==> config.mk <==
export PLATFORM = ihp-sg13g2
export DESIGN_NAME = mem_access_stage_flat
export DESIGN_NICKNAME = d
export VERILOG_FILES = /design/src/rtl/mem_access_stage_if.sv /design/src/rtl/mem_access_stage.sv /design/src/flat_wrapper.sv
export SDC_FILE = /design/constraint.sdc
export NUM_CORES = 1
export LEC_CHECK = 0
export ABC_AREA = 1
export BUFFER_PORTS_ARGS = -buffer_cell sg13g2_buf_2
export CORE_MARGIN = 20
export CORE_UTILIZATION = 44
export CTS_CLUSTER_DIAMETER = 30
export DETAILED_ROUTE_END_ITERATION = 16
export MAX_ROUTING_LAYER = Metal4
export PLACE_DENSITY_LB_ADDON = 0.15
export REMOVE_ABC_BUFFERS = 1
export SLEW_MARGIN = 20
export SYNTH_ARGS = -nofsm -noshare
export SYNTH_HDL_FRONTEND = slang
export SYNTH_SLANG_ARGS = --single-unit
==> constraint.sdc <==
create_clock -name clk -period 1.4 [get_ports clk]
set_input_delay 0.21 -clock clk [delete_from_list [all_inputs] [get_ports clk]]
set_output_delay 0.21 -clock clk [all_outputs]
set_load 0.005 [all_outputs]
==> src/rtl/mem_access_stage_if.sv <==
// Data-memory port of the MEM stage: request/ack handshake with byte enables.
interface mem_access_stage_if;
  logic        memReq;
  logic        memWe;
  logic [31:0] memAddr;
  logic [31:0] memWdata;
  logic [3:0]  memBe;
  logic [31:0] memRdata;
  logic        memAck;

  modport master (
    output memReq, memWe, memAddr, memWdata, memBe,
    input  memRdata, memAck
  );

  modport slave (
    input  memReq, memWe, memAddr, memWdata, memBe,
    output memRdata, memAck
  );
endinterface

==> src/rtl/mem_access_stage.sv <==
// MIPS MEM stage: branch resolution, byte/half/word data-memory access with
// stall and timeout, and the MEM/WB pipeline register.
module mem_access_stage #(
  parameter int unsigned TIMEOUT = 16
) (
  input  logic        clk,
  input  logic        reset,
  input  logic        inValid,
  input  logic        memRead,
  input  logic        memWrite,
  input  logic [1:0]  memSize,
  input  logic        memSigned,
  input  logic        branch,
  input  logic        regWrite,
  input  logic        memToReg,
  input  logic        zero,
  input  logic [31:0] addResult,
  input  logic [31:0] aluResult,
  input  logic [31:0] reg2,
  input  logic [4:0]  muxRegDstOut,
  output logic        pcSrc,
  output logic [31:0] branchTarget,
  output logic        stall,
  mem_access_stage_if.master dmem,
  output logic        addrError,
  output logic        busError,
  output logic        wbRegWrite,
  output logic        wbMemToReg,
  output logic [31:0] wbReadData,
  output logic [31:0] wbAluResult,
  output logic [4:0]  wbWriteReg
);

  typedef enum logic {IDLE, ACCESS} state_t;

  localparam logic [7:0] LAST = 8'(TIMEOUT - 1);

  state_t      state, next_state;
  logic [7:0]  cnt;
  logic        memOp, misaligned;
  logic        req, we, wb_load, wb_ok, take_rdata;
  logic        addr_err_n, bus_err_n, cnt_clr, cnt_inc;
  logic [3:0]  be;
  logic [31:0] wdata, load_data;
  logic [7:0]  byte_sel;
  logic [15:0] half_sel;

  assign pcSrc        = inValid & branch & zero;
  assign branchTarget = addResult;
  assign memOp        = inValid & (memRead | memWrite);

  assign dmem.memReq   = req;
  assign dmem.memWe    = we;
  assign dmem.memAddr  = {aluResult[31:2], 2'b00};
  assign dmem.memBe    = be;
  assign dmem.memWdata = wdata;

  // Alignment check for the addressed access size.
  always_comb begin
    misaligned = 1'b0;
    case (memSize)
      2'b00:   misaligned = 1'b0;
      2'b01:   misaligned = memOp & aluResult[0];
      default: misaligned = memOp & (|aluResult[1:0]);
    endcase
  end

  // Byte enables and lane-replicated store data.
  always_comb begin
    be    = '0;
    wdata = '0;
    case (memSize)
      2'b00: begin
        be    = 4'b0001 << aluResult[1:0];
        wdata = {4{reg2[7:0]}};
      end
      2'b01: begin
        be    = aluResult[1] ? 4'b1100 : 4'b0011;
        wdata = {2{reg2[15:0]}};
      end
      default: begin
        be    = '1;
        wdata = reg2;
      end
    endcase
  end

  // Lane select and sign/zero extension of load data.
  always_comb begin
    byte_sel  = '0;
    load_data = '0;
    case (aluResult[1:0])
      2'b00: byte_sel = dmem.memRdata[7:0];
      2'b01: byte_sel = dmem.memRdata[15:8];
      2'b10: byte_sel = dmem.memRdata[23:16];
      2'b11: byte_sel = dmem.memRdata[31:24];
    endcase
    half_sel = aluResult[1] ? dmem.memRdata[31:16] : dmem.memRdata[15:0];
    case (memSize)
      2'b00:   load_data = {{24{memSigned & byte_sel[7]}}, byte_sel};
      2'b01:   load_data = {{16{memSigned & half_sel[15]}}, half_sel};
      default: load_data = dmem.memRdata;
    endcase
  end

  // Access FSM: next state, handshake, stall and MEM/WB load control.
  // Everything is held inactive while reset is asserted so an in-flight
  // access cannot leak a request or stall into the reset cycle.
  always_comb begin
    next_state = state;
    stall      = 1'b0;
    req        = 1'b0;
    we         = 1'b0;
    wb_load    = 1'b0;
    wb_ok      = 1'b0;
    take_rdata = 1'b0;
    addr_err_n = 1'b0;
    bus_err_n  = 1'b0;
    cnt_clr    = 1'b0;
    cnt_inc    = 1'b0;
    if (!reset) begin
      case (state)
        IDLE: begin
          if (memOp && !misaligned) begin
            stall      = 1'b1;
            cnt_clr    = 1'b1;
            next_state = ACCESS;
          end else begin
            wb_load    = 1'b1;
            wb_ok      = !misaligned;
            addr_err_n = misaligned;
          end
        end
        ACCESS: begin
          req = 1'b1;
          we  = memWrite;
          if (dmem.memAck) begin
            wb_load    = 1'b1;
            wb_ok      = 1'b1;
            take_rdata = !memWrite;
            next_state = IDLE;
          end else if (cnt == LAST) begin
            wb_load    = 1'b1;
            bus_err_n  = 1'b1;
            next_state = IDLE;
          end else begin
            stall   = 1'b1;
            cnt_inc = 1'b1;
          end
        end
        default: next_state = IDLE;
      endcase
    end
  end

  // State, timeout counter, error pulses and MEM/WB register.
  always_ff @(posedge clk) begin
    if (reset) begin
      state       <= IDLE;
      cnt         <= '0;
      addrError   <= 1'b0;
      busError    <= 1'b0;
      wbRegWrite  <= 1'b0;
      wbMemToReg  <= 1'b0;
      wbReadData  <= '0;
      wbAluResult <= '0;
      wbWriteReg  <= '0;
    end else begin
      state     <= next_state;
      addrError <= addr_err_n;
      busError  <= bus_err_n;
      if (cnt_clr)      cnt <= '0;
      else if (cnt_inc) cnt <= cnt + 8'd1;
      if (wb_load) begin
        wbRegWrite  <= regWrite & inValid & wb_ok;
        wbMemToReg  <= memToReg;
        wbReadData  <= take_rdata ? load_data : '0;
        wbAluResult <= aluResult;
        wbWriteReg  <= muxRegDstOut;
      end
    end
  end

endmodule

==> src/flat_wrapper.sv <==
// flat-port wrapper written by rule: the top's interface ports become plain ports
module mem_access_stage_flat 
#(
  parameter int unsigned TIMEOUT = 16
)
  (clk, reset, inValid, memRead, memWrite, memSize, memSigned, branch, regWrite, memToReg, zero, addResult, aluResult, reg2, muxRegDstOut, pcSrc, branchTarget, stall, addrError, busError, wbRegWrite, wbMemToReg, wbReadData, wbAluResult, wbWriteReg, dmem_memReq, dmem_memWe, dmem_memAddr, dmem_memWdata, dmem_memBe, dmem_memRdata, dmem_memAck);
  mem_access_stage_if dmem_i ();
  input  logic clk;
  input  logic reset;
  input  logic inValid;
  input  logic memRead;
  input  logic memWrite;
  input  logic [1:0] memSize;
  input  logic memSigned;
  input  logic branch;
  input  logic regWrite;
  input  logic memToReg;
  input  logic zero;
  input  logic [31:0] addResult;
  input  logic [31:0] aluResult;
  input  logic [31:0] reg2;
  input  logic [4:0] muxRegDstOut;
  output logic pcSrc;
  output logic [31:0] branchTarget;
  output logic stall;
  output logic addrError;
  output logic busError;
  output logic wbRegWrite;
  output logic wbMemToReg;
  output logic [31:0] wbReadData;
  output logic [31:0] wbAluResult;
  output logic [4:0] wbWriteReg;
  output wire logic [$bits(dmem_i.memReq)-1:0] dmem_memReq;
  output wire logic [$bits(dmem_i.memWe)-1:0] dmem_memWe;
  output wire logic [$bits(dmem_i.memAddr)-1:0] dmem_memAddr;
  output wire logic [$bits(dmem_i.memWdata)-1:0] dmem_memWdata;
  output wire logic [$bits(dmem_i.memBe)-1:0] dmem_memBe;
  input wire logic [$bits(dmem_i.memRdata)-1:0] dmem_memRdata;
  input wire logic [$bits(dmem_i.memAck)-1:0] dmem_memAck;
  assign dmem_memReq = dmem_i.memReq;
  assign dmem_memWe = dmem_i.memWe;
  assign dmem_memAddr = dmem_i.memAddr;
  assign dmem_memWdata = dmem_i.memWdata;
  assign dmem_memBe = dmem_i.memBe;
  assign dmem_i.memRdata = dmem_memRdata;
  assign dmem_i.memAck = dmem_memAck;
  mem_access_stage #(.TIMEOUT(TIMEOUT)) u_core (.clk(clk), .reset(reset), .inValid(inValid), .memRead(memRead), .memWrite(memWrite), .memSize(memSize), .memSigned(memSigned), .branch(branch), .regWrite(regWrite), .memToReg(memToReg), .zero(zero), .addResult(addResult), .aluResult(aluResult), .reg2(reg2), .muxRegDstOut(muxRegDstOut), .pcSrc(pcSrc), .branchTarget(branchTarget), .stall(stall), .dmem(dmem_i), .addrError(addrError), .busError(busError), .wbRegWrite(wbRegWrite), .wbMemToReg(wbMemToReg), .wbReadData(wbReadData), .wbAluResult(wbAluResult), .wbWriteReg(wbWriteReg));
endmodule
==> results of run 1 <==
metrics by stage:
step / util (%) / setup slack [ps]
final: 63.3 / 73.1
after global routing: 63.3 / -53.4
after CTS: 63.2 / -8.79
after global placement: 60.0 / 35.5
after detailed placement: 60.0 / -0.911
after floorplan: - / -302
final timing paths:
check | to | depth (start not counted) | slack (ps) | startpoint
max | stall | 7 | 70 | u_core.cnt[4]
min | u_core.wbWriteReg[3] | 3 | 40 | muxRegDstOut[3]
max reg2reg | u_core.wbAluResult[8] | 10 | 140 | u_core.cnt[4]
min reg2reg | u_core.addrError | 1 | 270 | u_core.state
Yosys cell counts, types with 6 or more instances:
cell,n,area share [%]
sg13g2_a21oi_1,23,2.5
sg13g2_a22oi_1,8,1.0
sg13g2_and2_1,8,0.86
sg13g2_buf_1,81,7.0
sg13g2_buf_2,9,0.97
sg13g2_buf_4,6,1.0
sg13g2_dfrbpq_1,82,48
sg13g2_inv_1,81,5.2
sg13g2_mux2_1,8,1.7
sg13g2_nand2_1,183,16
sg13g2_nand3_1,25,2.7
sg13g2_nor2_1,13,1.1
sg13g2_nor3_1,9,0.97
sg13g2_o21ai_1,76,8.2
layout make-up:
type                            count  area (µm²)  share of cell area, %
Sequential cell                    82        4030                   34.9
Multi-Input combinational cell    371        3160                   27.3
Timing Repair Buffer              311        2820                   24.4
Tie cell                           84         610                   5.28
Inverter                           83         463                   4.01
Clock buffer                       17         392                   3.40
Clock inverter                     14        76.2                  0.660
timing repair:
action,CTS,global route
setup endpoints to repair,3,31
gates resized for setup,12,8
setup buffers,8,4
pin swaps,3,2
flip-flops by register name, indices dropped and copies added (netlist names):
register / flops
u_core.wbRegWrite: 1
u_core.wbAluResult: 32
u_core.state: 1
u_core.wbMemToReg: 1
u_core.wbWriteReg: 5
u_core.busError: 1
u_core.addrError: 1
u_core.cnt: 8
u_core.wbReadData: 32
logic make-up after synthesis:
kind of cell    share of synthesized area (%)
simple gates                             23.4
other cells                             0.172
compound gates                           11.7
buf+inv                                  15.0
flops                                    47.7
mux                                      1.72
xor+xnor                                0.345
layer usage:
layer	up-vias	global-route usage (%)
Metal4	0	0
Metal1	2538	-
Metal5	-	-
Metal2	2123	23.8
Metal3	80	17.4
worst max-delay path, cell delays in order, from the launching register on:
cell	delay, ps
sg13g2_dfrbpq_2	200
sg13g2_nor3_2	130
sg13g2_nand3_1	160
sg13g2_nand2_2	70
sg13g2_nand2_2	60
sg13g2_nand2_2	50
sg13g2_inv_4	40
sg13g2_buf_8	70
power breakdown:
part | switching [W] | total [W] | internal, W
Sequential | 0.0000311 | 0.00332 | 0.00329
Clock | 0.000656 | 0.00155 | 0.000891
Combinational | 0.000377 | 0.000702 | 0.000324
Total | 0.00106 | 0.00557 | 0.00451
cells in the final DEF, fill, tap and decap left out, types with 2 or more instances in the layout:
| master | netlist | layout |
|---|---|---|
| sg13g2_a21oi_1 | 23 | 23 |
| sg13g2_a22oi_1 | 8 | 8 |
| sg13g2_and2_1 | 8 | 8 |
| sg13g2_buf_1 | 81 | 42 |
| sg13g2_buf_2 | 9 | 262 |
| sg13g2_buf_4 | 6 | 4 |
| sg13g2_buf_8 | 2 | 20 |
| sg13g2_dfrbpq_1 | 82 | 77 |
| sg13g2_dfrbpq_2 | 0 | 5 |
| sg13g2_inv_1 | 81 | 95 |
| sg13g2_inv_4 | 1 | 2 |
| sg13g2_mux2_1 | 8 | 8 |
| sg13g2_nand2_1 | 183 | 179 |
| sg13g2_nand2_2 | 5 | 9 |
| sg13g2_nand3_1 | 25 | 25 |
| sg13g2_nor2_1 | 13 | 12 |
| sg13g2_nor2_2 | 2 | 3 |
| sg13g2_nor2b_1 | 5 | 5 |
| sg13g2_nor3_1 | 9 | 8 |
| sg13g2_o21ai_1 | 76 | 76 |
| sg13g2_tiehi | 1 | 82 |
| sg13g2_tielo | 1 | 2 |
==> run metrics, run 1 <==
status complete, but fails checks; most instantiated flip-flop cell in the synthesis netlist sg13g2_dfrbpq_1; setup TNS after final layout 0 ps; number of antenna violations at the first check in global routing 0; number of buffers on the longest clock path 2; average cell area after synthesis 13.2 µm²; number of top-level pins 323; failing checks max-fanout violations; GRT Util Overall 14.1%; sort of element at the end of the critical path output pin; Filler Cells Inserted 1,002; Antenna Diode Count 0; Yosys warning total 1; number of hold-slack violations in the final timing report 0; number of setup violations in the final report 0; uppermost signal routing layer after detailed routing Metal4; maximum number of pins on one net before global-route repair 17; detailed-router iteration count before antenna repair 4; non-filler instance count after layout just under 1,000; PwrDens about 480 nW/µm²; DRT Wirelength 24,600 µm; number of instances in the synthesized netlist about 640; Worst setup SP type flip-flop; via count 4,741; power after layout 0.00557 W; signed area change from the synthesized netlist to the final layout 37.0%; first-iteration detailed-routing DRC count 236; critical path peak fanout 3; clock buffers created by TritonCTS 17; skew final 4.64 ps; highest achievable clock rate 754 MHz; net count reported at finish 1,096; remaining global-route overflow 0; WL Metal4 522 µm; Hold Worst Slack 44.7 ps; CTS Root Buffer Type sg13g2_buf_4; pin slew with the least headroom to its limit 198 ps; arrival time of data at the critical path endpoint 1120 ps; Core Rows 35; Worst Setup Path Type reg -> out; Maximum Capacitance Violations 0; via density per instance 4.93; global-route wire length before repair 35,400 µm; standard cell core area roughly 18,000 µm²; IR drop worst, VDD 0.0111 V; post-route antenna net violation count 0; number of hold buffers added after cts 0; number of different library cells in the post-synthesis netlist 28; via count of the first global-routing pass 5,045; clock tree from TritonCTS done; count of placed standard cells including taps 920; sequential element share of the synthesized area 47.7%; deepest level of the CTS H-tree 4; Static Leakage 482 nW; headroom to the max-slew limit around 92%; Final Cell Area 11,500 µm²; starting utilization of the core area 46.2%; insertion delay of the later-clocked pin in the worst-skew pair 330 ps; post-route minimum period 1330 ps; count of inserted tapcells 0; quantity of I/O buffers inserted on ports 256; Clk pin slew, worst setup/hold paths 30 ps; average routed wire per standard cell 25.6 µm; Final Max Tran Viols 0; mapped cell area 8420 µm²; flip-flop and latch count after synthesis 82; unrepaired setup endpoints after global routing true; share of the clock period used by the worst path after layout a little over nine tenths; Die ar. 31,800 µm²; area after detailed placement 10,900 µm²; type of the tightest min-delay check in -> reg; Die X-Extent approximately 180 µm; DRC violations left 0; routed wl Metal3 12,000 µm; number of max-fanout violations in the final report 1; last weighted congestion value of the routability-driven placer 0.803; CTS sink count 82; share of final-layout standard cells stronger than drive strength 1 a little under a third; post-DP HPWL 20,900 µm; data required time of the worst path 1190 ps; vertical die dimension approximately 180 µm; Metal2 WL 12,100 µm
Power figures use the tool's default switching activity.
==> run 2, diff against run 1 <==
--- a/config.mk
+++ b/config.mk
@@ -8,7 +8,7 @@
 export ABC_AREA = 1
 export BUFFER_PORTS_ARGS = -buffer_cell sg13g2_buf_2
 export CORE_MARGIN = 20
-export CORE_UTILIZATION = 44
+export CORE_UTILIZATION = 41
 export CTS_CLUSTER_DIAMETER = 30
 export DETAILED_ROUTE_END_ITERATION = 16
 export MAX_ROUTING_LAYER = Metal4
@@ -18,3 +18,4 @@
 export SYNTH_ARGS = -nofsm -noshare
 export SYNTH_HDL_FRONTEND = slang
 export SYNTH_SLANG_ARGS = --single-unit
+export TNS_END_PERCENT = 20
==> constraint.sdc (replaced) <==
create_clock -name clk -period 1.1 [get_ports clk]
set_input_delay 0.165 -clock clk [delete_from_list [all_inputs] [get_ports clk]]
set_output_delay 0.165 -clock clk [all_outputs]
set_load 0.005 [all_outputs]
==> run 2 against run 1 <==
  * The flow finishes with violations (max-fanout violations, negative setup slack)
  * Combinational power rose by 54%
  * Sequential power rose by 28%
  * Global-route usage barely moved
  * Die area rose by 5.7%
  * Via count rose by 6.5%
  * Final cell count rose by 5.7%
  * Critical endpoint unchanged
==> run metrics, run 2 (synthesized netlist as in run 1, its figures left out) <==
status complete, but fails checks (unchanged); failing checks max-fanout violations, negative setup slack (was max-fanout violations); DRC violations left 0 (unchanged); Clk pin slew, worst setup/hold paths 30 ps (about the same); area used by multi-input combinational logic 3350 µm² (was 3160 µm²); Critical Path, Cell by Cell nand2_2 -> nor2_2 -> nand3_1 -> nand2_2 -> nand2_2 -> nand2_2 -> inv_4 -> buf_8 -> buf_8 (was nor3_2 -> nand3_1 -> nand2_2 -> nand2_2 -> nand2_2 -> inv_4 -> buf_8); last weighted congestion value of the routability-driven placer 0.789 (was 0.803); stage delay of the slowest cell on the critical path 190 ps (was 200 ps); Core Rows 37 (was 35); Antenna Diode Count 0 (unchanged); clock tree from TritonCTS done (unchanged); clock buffers created by TritonCTS 17 (unchanged); post-route antenna net violation count 0 (unchanged); Worst Hold Launch muxRegDstOut[2] (was muxRegDstOut[3]); PwrDens 664 nW/µm² (was 483 nW/µm²); sort of element at the end of the critical path output pin (unchanged); vertical die dimension 183 µm (was 178 µm); number of setup violations in the final report 62 (was 0); via count of the first global-routing pass 5,277 (was 5,045); Worst setup SP type flip-flop (unchanged); Filler Cells Inserted 1,063 (was 1,002); average routed wire per standard cell 26.0 µm (was 25.6 µm); number of hold-slack violations in the final timing report 0 (unchanged); IR drop worst, VDD 0.0458 V (was 0.0111 V); quantity of I/O buffers inserted on ports 256 (unchanged); data required time of the worst path 940 ps (was 1190 ps); insertion delay of the later-clocked pin in the worst-skew pair 300 ps (was 330 ps); startpoint of the worst register-to-register path u_core.cnt[0] (was u_core.cnt[4]); Die ar. 33,600 µm² (was 31,800 µm²); remaining global-route overflow 0 (unchanged); arrival time of data at the critical path endpoint 1100 ps (was 1120 ps); starting utilization of the core area 42.1% (was 46.2%); number of hold buffers added after cts 0 (unchanged); signed area change from the synthesized netlist to the final layout 52.8% (was 37.0%); skew final 8.26 ps (was 4.64 ps); total buffers and inverters traversed by the critical path 3 (was 2); CTS sink count 82 (unchanged); kind of cell with the highest combined delay on the critical path simple AND/OR/NAND/NOR gates (unchanged); maximum number of pins on one net before global-route repair 17 (unchanged); share of the clock period used by the worst path after layout 115%; number of max-fanout violations in the final report 1 (unchanged); Final Cell Area 12,900 µm² (was 11,500 µm²); first-iteration detailed-routing DRC count 231 (was 236); pin slew with the least headroom to its limit 189 ps (was 198 ps); FF/Latch Area 4020 µm² (was 4030 µm²); worst-case reg-to-reg path depth 11 (was 10); most used cell along the critical path sg13g2_nand2_2 (unchanged); worst hold stages 3 (unchanged); unrepaired setup endpoints after global routing true (unchanged); Final Max Tran Viols 0 (unchanged); area after detailed placement 11,400 µm² (was 10,900 µm²); net count reported at finish 1,151 (was 1,096); CTS Root Buffer Type sg13g2_buf_8 (was sg13g2_buf_4); number of antenna violations at the first check in global routing 0 (unchanged); number of buffers on the longest clock path 2 (unchanged); detailed-router iteration count before antenna repair 4 (unchanged); Maximum Capacitance Violations 0 (unchanged); Die X-Extent 183 µm (was 178 µm); most frequent cells in the layout sg13g2_buf_2 (278), sg13g2_nand2_1 (138), sg13g2_inv_1 (95) (was sg13g2_buf_2 (262), sg13g2_nand2_1 (179), sg13g2_inv_1 (95)); fin worst setup slack -169 ps (was 73.1 ps); standard cell core area 20,000 µm² (was 18,200 µm²); cell at the slowest stage of the critical path sg13g2_dfrbpq_2 (unchanged); Static Leakage 540 nW (was 482 nW); deepest level of the CTS H-tree 4 (unchanged); headroom to the max-slew limit 92.5% (was 92.1%); highest achievable clock rate 788 MHz; type of the tightest min-delay check in -> reg (unchanged); GRT Util Overall 14.1% (about the same); post-DP HPWL 21,800 µm (was 20,900 µm); leading registers by flop count u_core.wbAluResult x32, u_core.wbReadData x32, u_core.cnt x8 (unchanged); Worst Setup Path Type reg -> out (unchanged); number of top-level pins 323 (unchanged); share of final-layout standard cells stronger than drive strength 1 38.2% (was 31.8%); post-route minimum period roughly 1300 ps; DRT Wirelength 26,400 µm (was 24,600 µm); capturing point of the worst reg2reg path u_core.wbAluResult[17] (was u_core.wbAluResult[8]); global-route wire length before repair 37,900 µm (was 35,400 µm); Register-to-Register Setup Slack -110 ps (was 140 ps); Setup Slack @ Placement -173 ps (was -0.911 ps); worst-case hold path end point u_core.wbWriteReg[2] (was u_core.wbWriteReg[3]); via count 5,050 (was 4,741); critical path peak fanout 2 (was 3); count of inserted tapcells 0 (unchanged); via density per instance 4.97 (was 4.93); leading cell type in the layout, fill and taps excluded sg13g2_buf_2 (unchanged)
[run 2: how the worst max path moves through the flow]
stage	from	to	slack, ps	cells past startpoint
global placement	memWrite	stall	-120	10
detailed placement	inValid	u_core.wbAluResult[17]	-170	9
floorplan	aluResult[1]	u_core.wbAluResult[0]	-560	9
global route	u_core.cnt[5]	stall	-260	8
finish	u_core.cnt[0]	stall	-170	9
CTS	u_core.cnt[0]	stall	-200	9
[run 2: stage by stage]
step	hold slack (ps)	setup TNS (ps)	total power (W)	utilization, %	cells
3_3_place_gp	269	-6750	0.00517	57.0	975
4_1_cts	16.5	-3040	0.00850	62.5	1019
6_report	35.7	-3810	0.00854	64.4	1017
5_1_grt	9.68	-11310	0.00882	64.4	1017
2_1_floorplan	218	-25620	0.00458	-	620
3_5_place_dp	254	-10330	0.00519	57.0	975
[run 2: worst register-to-register path: cells and delay by family (launching register included)]
family | cells | stage delay [ps]
simple gates | 6 | 480
buf+inv | 4 | 340
flops | 1 | 190
compound gates | 1 | 50
[run 2: area by class of cell]
| type | instances | area share (%) |
|---|---|---|
| clock buffer | 17 | 5.82 |
| clock inverter | 14 | 0.592 |
| inverter | 83 | 3.78 |
| multi-input combinational | 371 | 26.0 |
| sequential | 82 | 31.3 |
| tie | 84 | 4.74 |
| timing repair buffer | 366 | 27.8 |
[run 2: what timing repair did]
item	4_1_cts	5_1_grt
setup buffers	15	4
cloned	0	0
hold endpoints to repair	0	0
setup endpoints to repair	80	99
gates resized for setup	35	67
pin swaps	5	9
[run 2: power by group]
group	internal, W	total [W]	switching (W)
Combinational	0.000535	0.00108	0.000541
Sequential	0.00420	0.00424	0.0000421
Clock	0.00221	0.00323	0.00102
[run 2: layer usage]
layer	vias to the layer above	global-route usage, %	wire length [µm]
Metal1	2651	-	-
Metal3	91	17.3	12500
Metal5	-	-	0
Metal2	2308	23.9	13500
Metal4	0	0.0538	490
==> run 3, diff against run 2 <==
--- a/config.mk
+++ b/config.mk
@@ -7,8 +7,9 @@
 export LEC_CHECK = 0
 export ABC_AREA = 1
 export BUFFER_PORTS_ARGS = -buffer_cell sg13g2_buf_2
+export CORE_ASPECT_RATIO = 1.25
 export CORE_MARGIN = 20
-export CORE_UTILIZATION = 41
+export CORE_UTILIZATION = 48
 export CTS_CLUSTER_DIAMETER = 30
 export DETAILED_ROUTE_END_ITERATION = 16
 export MAX_ROUTING_LAYER = Metal4
==> constraint.sdc (replaced) <==
create_clock -name clk -period 1.6 [get_ports clk]
set_input_delay 0.24 -clock clk [delete_from_list [all_inputs] [get_ports clk]]
set_output_delay 0.24 -clock clk [all_outputs]
set_load 0.005 [all_outputs]
==> run 3 against run 2 <==
  * The run ends with max-fanout violations unresolved
  * Sequential power shrank 31%
  * Sequential share of layout area grew 3.0 points
  * Utilization grew 4.8 points
  * Non-clock buffer count shrank 67
  * Hold slack gained 78 ps
  * Via count shrank 5.9%
  * Critical path type unchanged
  * Highest routed layer unchanged
==> run metrics, run 3 (synthesized netlist as in run 1, its figures left out) <==
status complete, but fails checks (unchanged); failing checks max-fanout violations (was max-fanout violations, negative setup slack); arrival time of data at the critical path endpoint 1210 ps (was 1100 ps); Int Pwr 0.00467 W (was 0.00694 W); detailed-router iteration count before antenna repair 4 (unchanged); CTS Root Buffer Type sg13g2_buf_8 (unchanged); combinational share of power 10.5% (was 12.6%); PwrDens 486 nW/µm² (was 664 nW/µm²); Clk pin slew, worst setup/hold paths 30 ps (about the same); Static Leakage 398 nW (was 540 nW); type of the tightest min-delay check in -> reg (unchanged); number of antenna violations at the first check in global routing 0 (unchanged); signed area change from the synthesized netlist to the final layout 39.2% (was 52.8%); via count 4,751 (was 5,050); skew final 16.3 ps (was 8.26 ps); number of buffers on the longest clock path 2 (unchanged); average routed wire per standard cell 25.8 µm (was 26.0 µm); number of top-level pins 323 (unchanged); insertion delay of the later-clocked pin in the worst-skew pair 300 ps (about the same); leading cell type in the layout, fill and taps excluded sg13g2_buf_2 (unchanged); clock buffers created by TritonCTS 17 (unchanged); Core Rows 38 (was 37); IR drop worst, VDD 0.0117 V (was 0.0458 V); Worst Hold Launch muxRegDstOut[2] (unchanged); Register-to-Register Setup Slack 200 ps (was -110 ps); CTS sink count 82 (unchanged); net switching power figure 0.00103 W (was 0.00160 W); first-iteration detailed-routing DRC count 245 (was 231); last weighted congestion value of the routability-driven placer 0.839 (was 0.789); leading registers by flop count u_core.wbAluResult x32, u_core.wbReadData x32, u_core.cnt x8 (unchanged); worst hold stages 3 (unchanged); DRT Wirelength 24,500 µm (was 26,400 µm); vertical die dimension 188 µm (was 183 µm); GRT Util Overall 15.0% (was 14.1%); Die ar. 29,800 µm² (was 33,600 µm²); Setup Slack @ Placement 96.8 ps (was -173 ps); standard cell core area 17,000 µm² (was 20,000 µm²); Maximum Capacitance Violations 0 (unchanged); kind of cell with the highest combined delay on the critical path simple AND/OR/NAND/NOR gates (unchanged); via density per instance 5.00 (was 4.97); worst-case hold path end point u_core.wbWriteReg[2] (unchanged); Worst setup SP type flip-flop (unchanged); most frequent cells in the layout sg13g2_buf_2 (258), sg13g2_nand2_1 (181), sg13g2_inv_1 (95) (was sg13g2_buf_2 (278), sg13g2_nand2_1 (138), sg13g2_inv_1 (95)); Die X-Extent 158 µm (was 183 µm); count of inserted tapcells 0 (unchanged); total buffers and inverters traversed by the critical path 2 (was 3); area used by multi-input combinational logic 3140 µm² (was 3350 µm²); net count reported at finish 1,084 (was 1,151); number of hold-slack violations in the final timing report 0 (unchanged); pin slew with the least headroom to its limit 423 ps (was 189 ps); part of the power in registers 51.1% (was 49.6%); core occupancy in the finished layout 69.2% (was 64.4%); Antenna Diode Count 0 (unchanged); Hold Worst Slack 114 ps (was 35.7 ps); Filler Cells Inserted 891 (was 1,063); critical path peak fanout 7 (was 2); number of setup violations in the final report 0 (was 62); deepest level of the CTS H-tree 4 (unchanged); global-route wire length before repair 35,700 µm (was 37,900 µm); post-route minimum period 1450 ps; headroom to the max-slew limit 83.1% (was 92.5%); FF/Latch Area 4020 µm² (about the same); stage delay of the slowest cell on the critical path 200 ps (was 190 ps); remaining global-route overflow 0 (unchanged); fin worst setup slack 148 ps (was -169 ps); clock tree from TritonCTS done (unchanged); share of final-layout standard cells stronger than drive strength 1 30.4% (was 38.2%); DRC violations left 0 (unchanged); Worst Setup Path Type reg -> out (unchanged); capturing point of the worst reg2reg path u_core.wbAluResult[20] (was u_core.wbAluResult[17]); data required time of the worst path 1360 ps (was 940 ps); maximum number of pins on one net before global-route repair 17 (unchanged); startpoint of the worst register-to-register path u_core.cnt[0] (unchanged); number of buffers inserted by post-CTS setup repair 0 (was 15); power after layout 0.00570 W (was 0.00854 W); highest achievable clock rate between 600 and 700 MHz; unrepaired setup endpoints after global routing false (was true); sort of element at the end of the critical path output pin (unchanged); share of total power in the clock network 38.4% (was 37.8%); switching part of the total 18.0% (was 18.7%); cell at the slowest stage of the critical path sg13g2_dfrbpq_1 (was sg13g2_dfrbpq_2); via count of the first global-routing pass 4,925 (was 5,277); post-DP HPWL 20,800 µm (was 21,800 µm); starting utilization of the core area 49.7% (was 42.1%); worst-case reg-to-reg path depth 9 (was 11); number of max-fanout violations in the final report 1 (unchanged); Final Max Tran Viols 0 (unchanged); number of hold buffers added after cts 0 (unchanged); number of gates resized after CTS 0 (was 35); post-route antenna net violation count 0 (unchanged); Critical Path, Cell by Cell nand2_1 -> nor2_1 -> nand3_1 -> nand2_2 -> nand2_1 -> nand2_2 -> inv_4 -> buf_2 (was nand2_2 -> nor2_2 -> nand3_1 -> nand2_2 -> nand2_2 -> nand2_2 -> inv_4 -> buf_8 -> buf_8); share of the clock period used by the worst path after layout about 90%; quantity of I/O buffers inserted on ports 256 (unchanged)
-- run 3: worst reg2reg max path: cells and delay by family, from the launching register on --
family / cells / stage delay (ps)
AOI/OAI and AO/OA: 1 / 110
buffers and inverters: 2 / 370
DFF: 1 / 200
and+or+nand+nor: 6 / 560
-- run 3: worst max-delay path by stage --
stage	from	endpoint	slack, ps	cells past startpoint
global route	u_core.cnt[0]	stall	20	8
detailed placement	aluResult[1]	u_core.wbAluResult[20]	100	10
CTS	u_core.cnt[0]	stall	50	8
floorplan	aluResult[1]	u_core.wbAluResult[0]	-130	9
finish	u_core.cnt[0]	stall	150	8
global placement	memSize[1]	u_core.wbReadData[5]	170	8
-- run 3: cell type report --
class                      count  share of cell area (%)
clock buffer                  17                    6.39
clock inverter                14                   0.650
inverter                      83                    3.94
multi-input combinational    371                    26.7
sequential                    82                    34.2
tie                           84                    5.20
timing repair buffer         299                    22.8
-- run 3: power groups by stage --
stage / Clock, W / Sequential (W) / Combinational (W)
after detailed placement: 0 / 0.00294 / 0.000588
after CTS: 0.00222 / 0.00291 / 0.000593
after floorplan: 0 / 0.00293 / 0.000213
after global placement: 0 / 0.00293 / 0.000575
final: 0.00219 / 0.00291 / 0.000598
after global routing: 0.00230 / 0.00292 / 0.000661
-- run 3: layer usage --
| metal | vias up | wire length, µm | GRT usage [%] | part of all wire, % |
|---|---|---|---|---|
| Metal3 | 108 | 11400 | 18.1 | 47 |
| Metal5 | - | 0 | - | 0 |
| Metal4 | 0 | 622 | 0.0912 | 2.5 |
| Metal2 | 2120 | 12400 | 25.9 | 51 |
| Metal1 | 2523 | - | - | - |
-- run 3: through the flow --
step,instance area (µm²),TNS [ps],cells
floorplan,8220,-2680,620
global placement,10900,0,919
detailed placement,10900,0,919
CTS,11700,0,950
global route,11700,0,950
finish,11700,0,950
